### src/rtl/jtag_tap_slave_if.sv
// Purpose : JTAG pins and the parallel user/debug signals of the
//           jtag_tap_slave, bundled so both ends share one declaration.
// Signals : TCK/TMS/TDI  JTAG pins driven by the master (probe side)
//           USER_IN      16-bit value captured into the USER data register
//           TDO/TDO_OE   serial data out and its valid qualifier
//           USER_OUT     USER register value latched at Update-DR
//           UPDATE_STB   one-FASTCLK pulse when USER_OUT is loaded
//           TAP_STATE    current TAP state code
//           IR_Q         active instruction
interface jtag_tap_slave_if #(
  parameter int IR_WIDTH = 8
);
  logic                TCK;
  logic                TMS;
  logic                TDI;
  logic [15:0]         USER_IN;
  logic                TDO;
  logic                TDO_OE;
  logic [15:0]         USER_OUT;
  logic                UPDATE_STB;
  logic [3:0]          TAP_STATE;
  logic [IR_WIDTH-1:0] IR_Q;

  modport master (
    output TCK, TMS, TDI, USER_IN,
    input  TDO, TDO_OE, USER_OUT, UPDATE_STB, TAP_STATE, IR_Q
  );

  modport slave (
    input  TCK, TMS, TDI, USER_IN,
    output TDO, TDO_OE, USER_OUT, UPDATE_STB, TAP_STATE, IR_Q
  );
endinterface

### src/rtl/jtag_tap_slave.sv
// Purpose : IEEE 1149.1 TAP controller running entirely in the FASTCLK
//           domain. TCK/TMS/TDI are oversampled through 2-flop
//           synchronizers and TCK edges are detected as data. Supports
//           IDCODE (32-bit DR), USER (16-bit DR) and BYPASS (1-bit DR).
// Ports   : FASTCLK  sole clock, all flops rising edge
//           RST_B    asynchronous active-low reset
//           bus      jtag_tap_slave_if.slave (JTAG pins, USER_IN/OUT,
//                    UPDATE_STB, TAP_STATE, IR_Q)
// Params  : IR_WIDTH instruction length (>=2), IDCODE capture value,
//           TMR      1 = every flop triplicated with majority vote
module jtag_tap_slave #(
  parameter int          IR_WIDTH = 8,
  parameter logic [31:0] IDCODE   = 32'h0DB70001,
  parameter bit          TMR      = 1'b0
) (
  input  logic              FASTCLK,
  input  logic              RST_B,
  jtag_tap_slave_if.slave   bus
);

  typedef enum logic [3:0] {
    TLR   = 4'hF, RTI   = 4'hC,
    SELDR = 4'h7, CAPDR = 4'h6, SHDR  = 4'h2, EX1DR = 4'h1,
    PAUDR = 4'h3, EX2DR = 4'h0, UPDDR = 4'h5,
    SELIR = 4'h4, CAPIR = 4'hE, SHIR  = 4'hA, EX1IR = 4'h9,
    PAUIR = 4'hB, EX2IR = 4'h8, UPDIR = 4'hD
  } tap_state_e;

  // All state lives in one packed record so TMR can wrap it uniformly.
  typedef struct packed {
    logic                tck_s1;
    logic                tck_s2;
    logic                tck_prev;
    logic                tms_s1;
    logic                tms_s2;
    logic                tdi_s1;
    logic                tdi_s2;
    logic [1:0]          fill;     // cycles since reset, saturates at 3
    logic                armed;    // synchronized TCK seen low after reset
    tap_state_e          state;
    logic [IR_WIDTH-1:0] ir_sr;
    logic [IR_WIDTH-1:0] ir_q;
    logic [31:0]         dr_id;
    logic [15:0]         dr_user;
    logic                dr_byp;
    logic                tdo;
    logic                tdo_oe;
    logic [15:0]         user_out;
    logic                upd_stb;
  } regs_t;

  localparam int                  W          = $bits(regs_t);
  localparam logic [IR_WIDTH-1:0] IR_IDCODE  = IR_WIDTH'(1);
  localparam logic [IR_WIDTH-1:0] IR_USER    = IR_WIDTH'(2);

  function automatic regs_t f_reset_val();
    regs_t v;
    v       = '0;
    v.state = TLR;
    v.ir_q  = IR_IDCODE;
    return v;
  endfunction

  // Bitwise 2-of-3 majority.
  function automatic logic [W-1:0] f_vote(input logic [W-1:0] a,
                                          input logic [W-1:0] b,
                                          input logic [W-1:0] c);
    return (a & b) | (a & c) | (b & c);
  endfunction

  localparam regs_t RESET_VAL = f_reset_val();

  regs_t      w_q;
  regs_t      w_d;
  tap_state_e w_state_nxt;
  logic       w_rise;
  logic       w_fall;
  logic       w_sel_id;
  logic       w_sel_user;
  logic       w_dr_lsb;
  logic       w_in_shift;

  generate
    if (TMR) begin : g_tmr
      regs_t r_q0;
      regs_t r_q1;
      regs_t r_q2;
      // Three identical copies; the voted value feeds back so a single upset self-heals.
      always_ff @(posedge FASTCLK or negedge RST_B) begin
        if (!RST_B) begin
          r_q0 <= RESET_VAL;
          r_q1 <= RESET_VAL;
          r_q2 <= RESET_VAL;
        end else begin
          r_q0 <= w_d;
          r_q1 <= w_d;
          r_q2 <= w_d;
        end
      end
      assign w_q = regs_t'(f_vote(r_q0, r_q1, r_q2));
    end else begin : g_plain
      regs_t r_q;
      // Single copy of the state record.
      always_ff @(posedge FASTCLK or negedge RST_B) begin
        if (!RST_B) begin
          r_q <= RESET_VAL;
        end else begin
          r_q <= w_d;
        end
      end
      assign w_q = r_q;
    end
  endgenerate

  // Edges are ignored until TCK has been seen low, so a TCK held high through reset release is not a rise.
  assign w_rise     = w_q.armed &  w_q.tck_s2 & ~w_q.tck_prev;
  assign w_fall     = w_q.armed & ~w_q.tck_s2 &  w_q.tck_prev;
  assign w_sel_id   = (w_q.ir_q == IR_IDCODE);
  assign w_sel_user = (w_q.ir_q == IR_USER);
  assign w_in_shift = (w_q.state == SHIR) || (w_q.state == SHDR);

  // LSB of the data register selected by the active instruction.
  always_comb begin
    w_dr_lsb = w_q.dr_byp;
    if (w_sel_id) begin
      w_dr_lsb = w_q.dr_id[0];
    end else if (w_sel_user) begin
      w_dr_lsb = w_q.dr_user[0];
    end else begin
      w_dr_lsb = w_q.dr_byp;
    end
  end

  // TAP next-state table, evaluated with synchronized TMS.
  always_comb begin
    w_state_nxt = TLR;
    case (w_q.state)
      TLR:     w_state_nxt = w_q.tms_s2 ? TLR   : RTI;
      RTI:     w_state_nxt = w_q.tms_s2 ? SELDR : RTI;
      SELDR:   w_state_nxt = w_q.tms_s2 ? SELIR : CAPDR;
      CAPDR:   w_state_nxt = w_q.tms_s2 ? EX1DR : SHDR;
      SHDR:    w_state_nxt = w_q.tms_s2 ? EX1DR : SHDR;
      EX1DR:   w_state_nxt = w_q.tms_s2 ? UPDDR : PAUDR;
      PAUDR:   w_state_nxt = w_q.tms_s2 ? EX2DR : PAUDR;
      EX2DR:   w_state_nxt = w_q.tms_s2 ? UPDDR : SHDR;
      UPDDR:   w_state_nxt = w_q.tms_s2 ? SELDR : RTI;
      SELIR:   w_state_nxt = w_q.tms_s2 ? TLR   : CAPIR;
      CAPIR:   w_state_nxt = w_q.tms_s2 ? EX1IR : SHIR;
      SHIR:    w_state_nxt = w_q.tms_s2 ? EX1IR : SHIR;
      EX1IR:   w_state_nxt = w_q.tms_s2 ? UPDIR : PAUIR;
      PAUIR:   w_state_nxt = w_q.tms_s2 ? EX2IR : PAUIR;
      EX2IR:   w_state_nxt = w_q.tms_s2 ? UPDIR : SHIR;
      UPDIR:   w_state_nxt = w_q.tms_s2 ? SELDR : RTI;
      default: w_state_nxt = TLR;
    endcase
  end

  // Next value of the whole state record: synchronizers, rise actions, fall actions.
  always_comb begin
    w_d         = w_q;
    w_d.upd_stb = 1'b0;

    w_d.tck_s1   = bus.TCK;
    w_d.tck_s2   = w_q.tck_s1;
    w_d.tck_prev = w_q.tck_s2;
    w_d.tms_s1   = bus.TMS;
    w_d.tms_s2   = w_q.tms_s1;
    w_d.tdi_s1   = bus.TDI;
    w_d.tdi_s2   = w_q.tdi_s1;

    // fill guarantees s2 reflects the pin, not the reset value, before arming.
    if (w_q.fill != 2'd3) begin
      w_d.fill = w_q.fill + 2'd1;
    end else begin
      w_d.fill = w_q.fill;
    end
    if ((w_q.fill == 2'd3) && !w_q.tck_s2) begin
      w_d.armed = 1'b1;
    end else begin
      w_d.armed = w_q.armed;
    end

    if (w_rise) begin
      w_d.state = w_state_nxt;
      case (w_q.state)
        CAPIR: w_d.ir_sr = IR_WIDTH'(1);
        SHIR:  w_d.ir_sr = {w_q.tdi_s2, w_q.ir_sr[IR_WIDTH-1:1]};
        CAPDR: begin
          if (w_sel_id) begin
            w_d.dr_id = IDCODE;
          end else if (w_sel_user) begin
            w_d.dr_user = bus.USER_IN;
          end else begin
            w_d.dr_byp = 1'b0;
          end
        end
        SHDR: begin
          if (w_sel_id) begin
            w_d.dr_id = {w_q.tdi_s2, w_q.dr_id[31:1]};
          end else if (w_sel_user) begin
            w_d.dr_user = {w_q.tdi_s2, w_q.dr_user[15:1]};
          end else begin
            w_d.dr_byp = w_q.tdi_s2;
          end
        end
        default: w_d.ir_sr = w_q.ir_sr;
      endcase
      if (w_state_nxt == TLR) begin
        w_d.ir_q = IR_IDCODE;
      end else begin
        w_d.ir_q = w_q.ir_q;
      end
    end else if (w_fall) begin
      w_d.tdo_oe = w_in_shift;
      if (w_q.state == SHIR) begin
        w_d.tdo = w_q.ir_sr[0];
      end else if (w_q.state == SHDR) begin
        w_d.tdo = w_dr_lsb;
      end else begin
        w_d.tdo = 1'b0;
      end
      if (w_q.state == UPDIR) begin
        w_d.ir_q = w_q.ir_sr;
      end else if ((w_q.state == UPDDR) && w_sel_user) begin
        w_d.user_out = w_q.dr_user;
        w_d.upd_stb  = 1'b1;
      end else begin
        w_d.ir_q = w_q.ir_q;
      end
    end else begin
      w_d.state = w_q.state;
    end
  end

  assign bus.TDO        = w_q.tdo;
  assign bus.TDO_OE     = w_q.tdo_oe;
  assign bus.USER_OUT   = w_q.user_out;
  assign bus.UPDATE_STB = w_q.upd_stb;
  assign bus.TAP_STATE  = w_q.state;
  assign bus.IR_Q       = w_q.ir_q;

endmodule

### src/flat_wrapper.sv
// flat-port wrapper written by rule: the top's interface ports become plain ports
module jtag_tap_slave_flat 
#(
  parameter int          IR_WIDTH = 8,
  parameter logic [31:0] IDCODE   = 32'h0DB70001,
  parameter bit          TMR      = 1'b0
)
  (FASTCLK, RST_B, bus_TCK, bus_TMS, bus_TDI, bus_USER_IN, bus_TDO, bus_TDO_OE, bus_USER_OUT, bus_UPDATE_STB, bus_TAP_STATE, bus_IR_Q);
  jtag_tap_slave_if #(.IR_WIDTH(IR_WIDTH)) bus_i ();
  input  logic FASTCLK;
  input  logic RST_B;
  input wire logic [$bits(bus_i.TCK)-1:0] bus_TCK;
  input wire logic [$bits(bus_i.TMS)-1:0] bus_TMS;
  input wire logic [$bits(bus_i.TDI)-1:0] bus_TDI;
  input wire logic [$bits(bus_i.USER_IN)-1:0] bus_USER_IN;
  output wire logic [$bits(bus_i.TDO)-1:0] bus_TDO;
  output wire logic [$bits(bus_i.TDO_OE)-1:0] bus_TDO_OE;
  output wire logic [$bits(bus_i.USER_OUT)-1:0] bus_USER_OUT;
  output wire logic [$bits(bus_i.UPDATE_STB)-1:0] bus_UPDATE_STB;
  output wire logic [$bits(bus_i.TAP_STATE)-1:0] bus_TAP_STATE;
  output wire logic [$bits(bus_i.IR_Q)-1:0] bus_IR_Q;
  assign bus_i.TCK = bus_TCK;
  assign bus_i.TMS = bus_TMS;
  assign bus_i.TDI = bus_TDI;
  assign bus_i.USER_IN = bus_USER_IN;
  assign bus_TDO = bus_i.TDO;
  assign bus_TDO_OE = bus_i.TDO_OE;
  assign bus_USER_OUT = bus_i.USER_OUT;
  assign bus_UPDATE_STB = bus_i.UPDATE_STB;
  assign bus_TAP_STATE = bus_i.TAP_STATE;
  assign bus_IR_Q = bus_i.IR_Q;
  jtag_tap_slave #(.IR_WIDTH(IR_WIDTH), .IDCODE(IDCODE), .TMR(TMR)) u_core (.FASTCLK(FASTCLK), .RST_B(RST_B), .bus(bus_i));
endmodule
### config.mk
export PLATFORM = ihp-sg13g2
export DESIGN_NAME = jtag_tap_slave_flat
export DESIGN_NICKNAME = d
export VERILOG_FILES = /design/src/rtl/jtag_tap_slave_if.sv /design/src/rtl/jtag_tap_slave.sv /design/src/flat_wrapper.sv
export SDC_FILE = /design/constraint.sdc
export NUM_CORES = 1
export LEC_CHECK = 0
export ABC_AREA = 1
export BUFFER_PORTS_ARGS = -buffer_cell sg13g2_buf_2
export CORE_ASPECT_RATIO = 1.5
export CORE_MARGIN = 20
export CORE_UTILIZATION = 32
export DETAILED_ROUTE_END_ITERATION = 10
export PLACE_DENSITY = 0.54
export SETUP_SLACK_MARGIN = 0.02
export SKIP_LAST_GASP = 1
export SLEW_MARGIN = 20
export SYNTH_ARGS = -nofsm -noshare
export SYNTH_HDL_FRONTEND = slang
export SYNTH_SLANG_ARGS = --single-unit
### constraint.sdc
create_clock -name FASTCLK -period 1.4 [get_ports FASTCLK]
set_clock_uncertainty 0.15 [all_clocks]
set_input_delay 0.14 -clock FASTCLK [delete_from_list [all_inputs] [get_ports FASTCLK]]
set_output_delay 0.14 -clock FASTCLK [all_outputs]
set_load 0.03 [all_outputs]
==> reports/results.tsv, run 1 <==
stage	metric	value	unit
die	start_util	33.0	%
finish	nets	655	
sta	fin_crit_sh	92.8	%
detailed_routing	via_per_inst	5.62	
yosys	synthDistinctLibCells	21	
pwr	swShare	19.7	%
global_routing	grt_pass1_vias	3651	
clocking	clock_latency	0.30	ns
sta	achievable-frequency	770	MHz
die	die-area	39700	µm²
yosys	synth_nets	527	
sta	finalSetupTns	0	ns
yosys	synth_xor_xnor_area_share	0	%
flow_run	drv_cap	0	
setup_path	endpoint_kind	flop	
detailed_routing	first_pass_iters	6	
finish	drive_above_1_share	20.7	%
setup_path	critPathKind	flop to flop	
die	core_area	24400	µm²
sta	drv_fanout	1	
detailed_routing	vias	3632	
die	rows	50	
sta	grt_setup_unrepaired	true	
detailed_routing	drc	0	
finish	n_fill_cell	1505	
finish	final_util	41.9	%
detailed_routing	wl_per_cell	22.1	µm
die	n_tap_cell	0	
yosys	synthTopCellsByArea	dfrbpq_1 (60%), o21ai_1 (9.4%), nand2_1 (8.9%)	
worst_hold_path	hold_start	u_core.g_plain.r_q[94]$_DFF_PN0_	
sta	post-route-min-period	1.30	ns
pwr	seqPwrFrac	54.4	%
detailed_routing	drtAntennaViolNets	0	
global_routing	grt_max_degree	17	
finish	n_antenna_cell	0	
setup_path	setup.worst_path.start_class	flop	
worst_hold_path	hold_class	flop to flop	
global_routing	grt_pass1_wl	22.8	mm
yosys	synth-compound-area-share	12.1	%
finish	multi_input_area	2540	µm²
clocking	path_clk_slew	0.03	ns
setup_path	required	1.41	ns
placement	place.gp.congestion	0.478	
clocking	cts_buffers	17	
yosys	synth_comb_area_leader	simple AND/OR/NAND/NOR gates	
pwr	p_per_area	752	nW/µm²
yosys	synth_warnings	1	
global_routing	grt_overflow	0	
pwr	pwr-share-clk	33.7	%
clocking	h-tree-depth	4	
clocking	cts_tree	done	
finish	fin_area	10200	µm²
die	die_w	170	µm
placement	dpl.hpwl	11.0	mm
status	violations	max-fanout violations	
setup_path	arrival	1.31	ns
pwr	intPower	6170	µW
sta	worstMarginPinSlew	0.225	ns
status	outcome	finished with violations	
clocking	cts-root-buf	buf_8	
pwr	leakage	0.951	µW
die	die_h	234	µm
setup_path	startpoint	u_core.g_plain.r_q[96]$_DFF_PN0_	
detailed_routing	drt_iter0_markers	155	
pwr	p_comb_share	12.0	%
yosys	synth_top_area_share	59.6	%
yosys	postSynthAreaPerCell	15.9	µm²
yosys	synth_top_area_cell	dfrbpq_1	
yosys	yosysSeqAreaShare	59.6	%
yosys	synth_simple_gate_area_share	18.8	%
setup_path	path_max_fanout	6	
clocking	cts_sinks	98	
sta	setup_violations	0	
yosys	syn_area	8050	µm²
detailed_routing	routed_wl	14.3	mm
finish	final_common_cell	dfrbpq_1	
global_routing	grt.total_usage	5.06	%
sta	report.final.slew_viol_count	0	
finish	layout-area-overhead-vs-synth	27.0	%
pwr	p_total	7690	µW
placement	portBuffers	51	
finish	final_cell_mix	dfrbpq_1 (95), nand2_1 (92), o21ai_1 (83), inv_1 (69), buf_2 (68)	
pwr	peakVddDrop	12.1	mV
placement	place_area	8920	µm²
yosys	ys_seq_elements	98	
setup_path	r2r_start	u_core.g_plain.r_q[96]$_DFF_PN0_	
pwr	switching_power	1520	µW
yosys	synth_mux_area_share	0	%
yosys	syn-instance-count	506	
global_routing	antenna_found_initial	0	
die	io_pins	52	
sta	hold_slack	0.0422	ns
finish	ff_latch_area	4810	µm²
clocking	clk_path_buf_depth	2	
sta	relSlewSlack	91.0	%
sta	hold_violations	0	
[final cells by class]
type | count | area share, %
inverters | 62 | 3.46
clock inverters | 14 | 0.745
clock buffers | 17 | 7.33
multi-input cells | 295 | 24.8
flip-flops and latches | 98 | 47.0
repair buffers | 160 | 16.6
[power by group through the flow]
stage / Combinational (µW) / Sequential [µW] / Clock, µW
finish: 920 / 4180 / 2590
floorplan: 501 / 4200 / 0
detailed placement: 837 / 4210 / 0
global placement: 824 / 4200 / 0
CTS: 882 / 4170 / 2640
global route: 1030 / 4200 / 2740
[synthesized netlist by cell type]
master and count:
nand4_1 1, a21oi_1 10, o21ai_1 83, nand2b_1 2
buf_1 37, a21o_1 10, buf_2 11, nor3_1 11
nor2_1 37, nor2b_1 1, nor3_2 2, buf_4 3
and2_1 1, inv_2 4, nand2_1 99, inv_4 1
nor2_2 1, dfrbpq_1 98, nand3_1 35, nand2_2 2
inv_1 57
[state kept, by name, indices dropped and copies added (netlist names)]
| register | count |
|---|---|
| u_core.bus.IR_Q | 8 |
| u_core.bus.TAP_STATE | 4 |
| u_core.bus.TDO | 1 |
| u_core.bus.TDO_OE | 1 |
| u_core.bus.UPDATE_STB | 1 |
| u_core.bus.USER_OUT | 16 |
| u_core.g_plain.r_q | 67 |
[metrics by stage]
| step | cells | setup slack (ns) |
|---|---|---|
| after floorplan | 506 | 0.186 |
| final | 646 | 0.101 |
| after detailed placement | 589 | 0.0441 |
| after global routing | 646 | -0.00287 |
| after global placement | 589 | 0.0145 |
| after CTS | 640 | 0.0337 |
[kinds of logic after synthesis]
family | after synthesis
AO/OA/AOI/OAI | 103
buffers and inverters | 113
flip-flops | 98
AND/OR/NAND/NOR | 192
[timing repair]
| action | 4_1_cts | 5_1_grt |
|---|---|---|
| pin swaps | 0 | 6 |
| endpoints found under the setup margin | 2 | 70 |
| gates resized for setup | 1 | 28 |
| hold buffers | 20 | 0 |
| hold endpoints to repair | 21 | 0 |
| setup buffers | 0 | 6 |
[routing by layer]
metal   routed length (µm)  vias up  part of all wire (%)  track usage [%]
Metal5                  23        -                  0.16                0
Metal2                8040     1627                    56             13.6
Metal4                 305        4                   2.1                0
Metal1                   -     1951                     -                -
Metal3                5910       50                    41             7.41
[worst max-delay path: stages (launching register included)]
cell and delay (ns):
dfrbpq_2 0.20, inv_2 0.04, nor3_2 0.11, inv_2 0.05
nor3_2 0.16, nand2_2 0.09, buf_8 0.09, inv_4 0.04
buf_2 0.10, nand3_1 0.09, o21ai_1 0.06
[final timing paths]
kind	end	slack (ns)	cells after the start
setup / recovery	u_core.g_plain.r_q[39]$_DFFE_PN0P_	0.10	10
hold / removal	u_core.g_plain.r_q[93]$_DFF_PN0_	0.04	0
setup reg to reg	u_core.g_plain.r_q[39]$_DFFE_PN0P_	0.10	10
hold reg to reg	u_core.g_plain.r_q[93]$_DFF_PN0_	0.04	0
max in group asynchronous	u_core.g_plain.r_q[39]$_DFFE_PN0P_	0.35	4
min in group asynchronous	u_core.bus.USER_OUT[14]$_DFFE_PN0P_	0.32	2
Power figures use the tool's default switching activity.
==> run 2, diff against run 1 <==
Settings changed: CORE_UTILIZATION 32 to 55, GPL_ROUTABILITY_DRIVEN set to 1, PLACE_DENSITY 0.54 to 0.82.
==> run 2 against run 1 <==
Net effect:
- critical path type unchanged
- worst setup slack lost 0.032 ns
- wire length grew 0.83%
- final area shrank 1.3%
- die area shrank 34%
- via count grew 2.5%
- clock power is essentially flat
- largest power group unchanged
- the run still ends with max-fanout violations unresolved
- maximum frequency shrank 2.4%
==> reports/results.tsv, run 2 (synthesis results as in run 1) <==
stage	metric	value	unit	change
sta	post-route-min-period	1.33	ns	was 1.30 ns
die	die_h	188	µm	was 234 µm
setup_path	endpoint_kind	flop		unchanged
pwr	leakage	0.334	µW	was 0.951 µW
setup_path	r2r_slack	0.07	ns	was 0.10 ns
finish	n_antenna_cell	0		unchanged
finish	layout-area-overhead-vs-synth	25.4	%	was 27.0%
die	rows	38		was 50
finish	final_cell_mix	nand2_1 (97), dfrbpq_1 (94), o21ai_1 (83), inv_1 (70), buf_2 (57)		was dfrbpq_1 (95), nand2_1 (92), o21ai_1 (83), inv_1 (69), buf_2 (68)
sta	relSlewSlack	90.7	%	was 91.0%
placement	dp.cells	574		was 589
detailed_routing	drt_iter0_markers	216		was 155
global_routing	grt_pass1_wl	23.0	mm	was 22.8 mm
setup_path	critPathSlowestCell	dfrbpq_1		was dfrbpq_2
setup_path	r2r_start	u_core.bus.TAP_STATE[1]$_DFFE_PN1P_		was u_core.g_plain.r_q[96]$_DFF_PN0_
pwr	peakVddDrop	17.6	mV	was 12.1 mV
finish	largest_reg_flops	67		unchanged
detailed_routing	via_per_inst	5.85		was 5.62
setup_path	setup.worst_path.start_class	flop		unchanged
detailed_routing	metal2Wirelength	8.37	mm	was 8.04 mm
detailed_routing	drtAntennaViolNets	0		unchanged
clocking	clk_path_buf_depth	2		unchanged
pwr	p_total	7640	µW	was 7690 µW
pwr	p_comb_share	11.3	%	was 12.0%
detailed_routing	routed_wl	14.4	mm	was 14.3 mm
finish	fin_area	10100	µm²	was 10200 µm²
setup_path	crit_chain	inv_2, nand2_2, nor2_2, inv_2, buf_4, buf_4, buf_4, nand2_1, o21ai_1, nand2_1, o21ai_1		was inv_2, nor3_2, inv_2, nor3_2, nand2_2, buf_8, inv_4, buf_2, nand3_1, o21ai_1
sta	grt_setup_unrepaired	true		unchanged
setup_path	cpMostUsedCell	buf_4		
finish	final_common_cell	nand2_1		was dfrbpq_1
flow_run	drv_cap	0		unchanged
setup_path	path_max_fanout	8		was 6
die	die-area	26100	µm²	was 39700 µm²
finish	layoutNonFillerInstCount	636		was 646
clocking	cts-root-buf	buf_8		unchanged
finish	nets	645		was 655
setup_path	crit_family	buffers and inverters		was simple AND/OR/NAND/NOR gates
clocking	cts_sinks	98		unchanged
global_routing	grt_max_degree	17		unchanged
global_routing	grt.total_usage	7.69	%	was 5.06%
setup_path	worst-path-stages	11		was 10
setup_path	cp-endpoint	u_core.g_plain.r_q[24]$_DFFE_PN0P_		was u_core.g_plain.r_q[39]$_DFFE_PN0P_
worst_hold_path	hold_start	bus_USER_IN[9]		was u_core.g_plain.r_q[94]$_DFF_PN0_
detailed_routing	metal3WireLength	5.42	mm	was 5.91 mm
detailed_routing	first_pass_iters	4		was 6
placement	place.gp.congestion	0.505		was 0.478
clocking	cts_buffers	17		unchanged
global_routing	antenna_found_initial	0		unchanged
setup_path	r2r_end	u_core.g_plain.r_q[24]$_DFFE_PN0P_		was u_core.g_plain.r_q[39]$_DFFE_PN0P_
sta	worstMarginPinSlew	0.234	ns	was 0.225 ns
die	core_area	14100	µm²	was 24400 µm²
setup_path	reg2regPathDepth	11		was 10
status	outcome	finished with violations		unchanged
detailed_routing	wl_per_cell	22.6	µm	was 22.1 µm
die	die_w	139	µm	was 170 µm
finish	regMostFlops	u_core.g_plain.r_q		unchanged
pwr	seqPwrFrac	55.1	%	was 54.4%
setup_path	slowest_delay	0.21	ns	was 0.20 ns
clocking	clock_latency	0.29	ns	was 0.30 ns
setup_path	startpoint	u_core.bus.TAP_STATE[1]$_DFFE_PN1P_		was u_core.g_plain.r_q[96]$_DFF_PN0_
sta	fin_crit_sh	95.0	%	was 92.8%
finish	drive_above_1_share	18.6	%	was 20.7%
sta	hold_violations	0		unchanged
global_routing	grt_pass1_vias	3653		was 3651
setup_path	required	1.41	ns	about the same
detailed_routing	drc	0		unchanged
pwr	pwr-share-clk	33.6	%	was 33.7%
finish	final_util	71.4	%	was 41.9%
clocking	h-tree-depth	4		unchanged
worst_hold_path	hold_class	input port to flop		was flop to flop
detailed_routing	vias	3723		was 3632
sta	setup_violations	0		unchanged
setup_path	critPathKind	flop to flop		unchanged
clocking	path_clk_slew	0.03	ns	about the same
placement	place_area	8700	µm²	was 8920 µm²
pwr	swShare	19.5	%	was 19.7%
sta	report.final.slew_viol_count	0		unchanged
clocking	cts_tree	done		unchanged
detailed_routing	metal4_length	584	µm	was 305 µm
pwr	switching_power	1490	µW	was 1520 µW
die	n_tap_cell	0		unchanged
status	violations	max-fanout violations		unchanged
sta	drv_fanout	1		unchanged
setup_path	arrival	1.34	ns	was 1.31 ns
pwr	p_per_area	757	nW/µm²	was 752 nW/µm²
global_routing	grt_overflow	0		unchanged
sta	achievable-frequency	752	MHz	was 770 MHz
sta	hold_slack	0.0308	ns	was 0.0422 ns
pwr	intPower	6150	µW	was 6170 µW
setup_path	crit_buf_inv	5		unchanged
placement	portBuffers	51		unchanged
die	start_util	57.0	%	was 33.0%
die	io_pins	52		unchanged
placement	dpl.hpwl	10.1	mm	was 11.0 mm
-- run 2: worst min path at each step --
stage	endpoint	slack, ns	depth (start not counted)
floorplan	u_core.g_plain.r_q[92]$_DFF_PN0_	0.02	0
global placement	u_core.g_plain.r_q[91]$_DFF_PN0_	0.04	0
detailed placement	u_core.g_plain.r_q[93]$_DFF_PN0_	0.03	0
CTS	u_core.g_plain.r_q[29]$_DFFE_PN0P_	0.005	5
global route	u_core.g_plain.r_q[29]$_DFFE_PN0P_	0.03	5
finish	u_core.g_plain.r_q[29]$_DFFE_PN0P_	0.03	5
-- run 2: metrics by stage --
stage / TNS [ns] / setup slack (ns)
after floorplan: 0 / 0.186
after global placement: 0 / 0.0901
after detailed placement: -0.206 / -0.0484
after CTS: -0.00287 / -0.00287
after global routing: -0.0694 / -0.0196
final: 0 / 0.0694
-- run 2: area by class of cell --
cell class	count	area, µm²
clock buffers	17	749
clock inverters	14	76.2
fillers	609	4040
inverters	62	352
multi-input cells	295	2520
flip-flops and latches	98	4810
repair buffers	150	1590
-- run 2: power groups by stage --
stage / clock network (µW) / registers [µW] / logic (µW)
floorplan: 0 / 4200 / 501
global placement: 0 / 4210 / 745
detailed placement: 0 / 4220 / 773
CTS: 2600 / 4190 / 813
global route: 2710 / 4230 / 959
finish: 2570 / 4210 / 866
-- run 2: timing repair --
action | 4_1_cts | 5_1_grt
hold buffers | 19 | 0
endpoints found under the setup margin | 17 | 75
gates resized for setup | 3 | 32
cloned | 0 | 0
pin swaps | 1 | 6
hold endpoints to repair | 20 | 0
setup buffers | 3 | 9
-- run 2: tightest hold or removal path: cells and delay by family --
kind | cells | cell delay (ns)
AO/OA/AOI/OAI | 2 | 0.13
buffers and inverters | 1 | 0.06
AND/OR/NAND/NOR | 2 | 0.11
-- run 2: layer usage --
metal | track usage [%] | share of wire (%) | vias up
Metal3 | 10.3 | 38 | 101
Metal4 | 0.0882 | 4.1 | 2
Metal2 | 21.8 | 58 | 1692
Metal5 | 0 | 0.10 | -
Metal1 | - | - | 1928
==> run 3, diff against run 2 <==
Settings changed: MAX_ROUTING_LAYER set to Metal4.
==> run 3 against run 2 <==
Net effect:
- the flow still finishes with violations (max-fanout violations)
- first-iteration DRC count grew 15%
- power is essentially flat
- register-to-register slack is essentially flat
- worst setup slack lost 0.0022 ns
- clock power is essentially flat
- wire length grew 0.33%
- via count grew 0.32%
- critical path type unchanged
- cell count is the same
- largest power group unchanged
==> reports/results.tsv, run 3 (synthesis results as in run 1) <==
stage	metric	value	unit	change
detailed_routing	first_pass_iters	4		unchanged
placement	place.gp.congestion	0.623		was 0.505
pwr	p_comb_share	11.3	%	about the same
sta	finalSetupTns	0	ns	unchanged
global_routing	grt_overflow	0		unchanged
sta	worstMarginPinSlew	0.238	ns	was 0.234 ns
detailed_routing	wl_per_cell	22.7	µm	was 22.6 µm
pwr	swShare	19.6	%	was 19.5%
setup_path	crit_chain	inv_2, nand2_2, nor2_2, inv_2, buf_4, buf_4, buf_4, nand2_1, o21ai_1, nand2_1, o21ai_1		unchanged
setup_path	crit_family	buffers and inverters		unchanged
placement	place_area	8700	µm²	unchanged
clocking	clock_latency	0.30	ns	was 0.29 ns
pwr	seqPwrFrac	55.0	%	was 55.1%
placement	dpl.hpwl	10.1	mm	unchanged
setup_path	r2r_end	u_core.g_plain.r_q[24]$_DFFE_PN0P_		unchanged
pwr	peakVddDrop	17.5	mV	was 17.6 mV
global_routing	grt_pass1_vias	3670		was 3653
finish	layout-area-overhead-vs-synth	25.4	%	unchanged
setup_path	critPathSlowestCell	dfrbpq_1		unchanged
pwr	switching_power	1500	µW	was 1490 µW
finish	final_cell_mix	nand2_1 (97), dfrbpq_1 (94), o21ai_1 (83), inv_1 (70), buf_2 (57)		unchanged
pwr	intPower	6150	µW	about the same
clocking	cts_sinks	98		unchanged
sta	grt_setup_unrepaired	true		unchanged
sta	fin_crit_sh	95.2	%	was 95.0%
worst_hold_path	hold_start	bus_USER_IN[9]		unchanged
finish	final_common_cell	nand2_1		unchanged
sta	relSlewSlack	90.5	%	was 90.7%
sta	setup_violations	0		unchanged
clocking	path_clk_slew	0.03	ns	about the same
die	die_h	188	µm	unchanged
detailed_routing	metal2Wirelength	8.33	mm	was 8.37 mm
die	start_util	57.0	%	unchanged
pwr	pwr-share-clk	33.6	%	about the same
status	outcome	finished with violations		unchanged
finish	n_fill_cell	609		unchanged
detailed_routing	metal3WireLength	5.41	mm	was 5.42 mm
finish	regMostFlops	u_core.g_plain.r_q		unchanged
detailed_routing	routed_wl	14.4	mm	about the same
finish	nets	645		unchanged
setup_path	required	1.40	ns	was 1.41 ns
sta	hold_slack	0.0130	ns	was 0.0308 ns
global_routing	grt_max_degree	17		unchanged
detailed_routing	drtAntennaViolNets	0		unchanged
sta	hold_violations	0		unchanged
pwr	p_per_area	757	nW/µm²	about the same
die	io_pins	52		unchanged
setup_path	path_max_fanout	8		unchanged
worst_hold_path	hold_class	input port to flop		unchanged
clocking	cts_tree	done		unchanged
setup_path	arrival	1.34	ns	about the same
die	n_tap_cell	0		unchanged
clocking	clk_path_buf_depth	2		unchanged
setup_path	endpoint_kind	flop		unchanged
setup_path	setup.worst_path.start_class	flop		unchanged
detailed_routing	drt_iter0_markers	248		was 216
clocking	h-tree-depth	4		unchanged
finish	largest_reg_flops	67		unchanged
placement	portBuffers	51		unchanged
detailed_routing	drc	0		unchanged
die	die_w	139	µm	unchanged
setup_path	crit_buf_inv	5		unchanged
die	die-area	26100	µm²	unchanged
setup_path	reg2regPathDepth	11		unchanged
finish	drive_above_1_share	18.6	%	unchanged
finish	n_antenna_cell	0		unchanged
flow_run	drv_cap	0		unchanged
detailed_routing	via_per_inst	5.87		was 5.85
sta	drv_fanout	1		unchanged
global_routing	grt.total_usage	10.7	%	was 7.69%
status	violations	max-fanout violations		unchanged
setup_path	cpMostUsedCell	buf_4		unchanged
finish	fin_area	10100	µm²	unchanged
sta	achievable-frequency	750	MHz	was 752 MHz
clocking	cts-root-buf	buf_8		unchanged
worst_hold_path	min_delay_worst_endpoint	u_core.g_plain.r_q[29]$_DFFE_PN0P_		unchanged
die	core_area	14100	µm²	unchanged
sta	report.final.slew_viol_count	0		unchanged
detailed_routing	vias	3735		was 3723
worst_hold_path	worstHoldPathCells	5		unchanged
setup_path	r2r_start	u_core.bus.TAP_STATE[1]$_DFFE_PN1P_		unchanged
global_routing	antenna_found_initial	0		unchanged
finish	final_util	71.4	%	unchanged
clocking	cts_buffers	17		unchanged
global_routing	grt_pass1_wl	23.0	mm	about the same
pwr	p_total	7650	µW	was 7640 µW
setup_path	slowest_delay	0.21	ns	about the same
detailed_routing	metal4_length	702	µm	was 584 µm
setup_path	critPathKind	flop to flop		unchanged
sta	post-route-min-period	1.33	ns	about the same
die	rows	38		unchanged
setup_path	r2r_slack	0.07	ns	about the same
pwr	leakage	0.334	µW	unchanged
run 3: final cells by class:
cell class	count	area [µm²]	area share, %
sequential	98	4810	47.6
multi-input combinational	295	2520	25.0
timing repair buffer	150	1590	15.7
clock buffer	17	749	7.42
inverter	62	352	3.49
clock inverter	14	76.2	0.755
run 3: power by group through the flow:
stage               Sequential, µW  Clock, µW  Combinational [µW]
finish                        4210       2570                 866
detailed placement            4220          0                 773
global placement              4210          0                 745
global route                  4230       2710                 958
CTS                           4190       2600                 813
floorplan                     4200          0                 501
run 3: worst max-delay path by stage:
stage / from / cells after the start / slack [ns] / end
final: u_core.bus.TAP_STATE[1]$_DFFE_PN1P_ / 11 / 0.07 / u_core.g_plain.r_q[24]$_DFFE_PN0P_
after CTS: u_core.bus.TAP_STATE[0]$_DFFE_PN1P_ / 9 / -0.003 / u_core.g_plain.r_q[24]$_DFFE_PN0P_
after floorplan: u_core.g_plain.r_q[96]$_DFF_PN0_ / 9 / 0.19 / u_core.g_plain.r_q[25]$_DFFE_PN0P_
after detailed placement: u_core.bus.TAP_STATE[0]$_DFFE_PN1P_ / 10 / -0.05 / u_core.g_plain.r_q[24]$_DFFE_PN0P_
after global routing: u_core.bus.TAP_STATE[1]$_DFFE_PN1P_ / 11 / -0.02 / u_core.g_plain.r_q[24]$_DFFE_PN0P_
after global placement: u_core.bus.TAP_STATE[0]$_DFFE_PN1P_ / 6 / 0.09 / u_core.g_plain.r_q[49]$_DFFE_PN0P_
run 3: layer usage:
metal / up-vias / share of wire, % / track usage, %
Metal3: 121 / 37 / 10.3
Metal1: 1928 / - / -
Metal4: 0 / 4.9 / 0.653
Metal5: - / 0 / -
Metal2: 1686 / 58 / 21.2
run 3: repair_timing:
| item | in CTS | in global routing |
|---|---|---|
| pin swaps | 1 | 6 |
| setup buffers | 3 | 9 |
| resized for setup | 3 | 32 |
| hold endpoints to repair | 20 | 0 |
| hold buffers | 19 | 0 |
| setup endpoints to repair | 17 | 75 |
run 3: worst reg2reg max path, delay by kind of cell, from the launching register on:
| family | cells | stage delay (ns) |
|---|---|---|
| buffers and inverters | 5 | 0.46 |
| and+or+nand+nor | 4 | 0.28 |
| DFF | 1 | 0.21 |
| AOI/OAI and AO/OA | 2 | 0.10 |
run 3: metrics by stage:
step,worst slack [ns],cells
4_1_cts,-0.00287,627
2_1_floorplan,0.186,506
3_5_place_dp,-0.0484,574
6_report,0.0671,636
3_3_place_gp,0.0901,573
5_1_grt,-0.0197,636
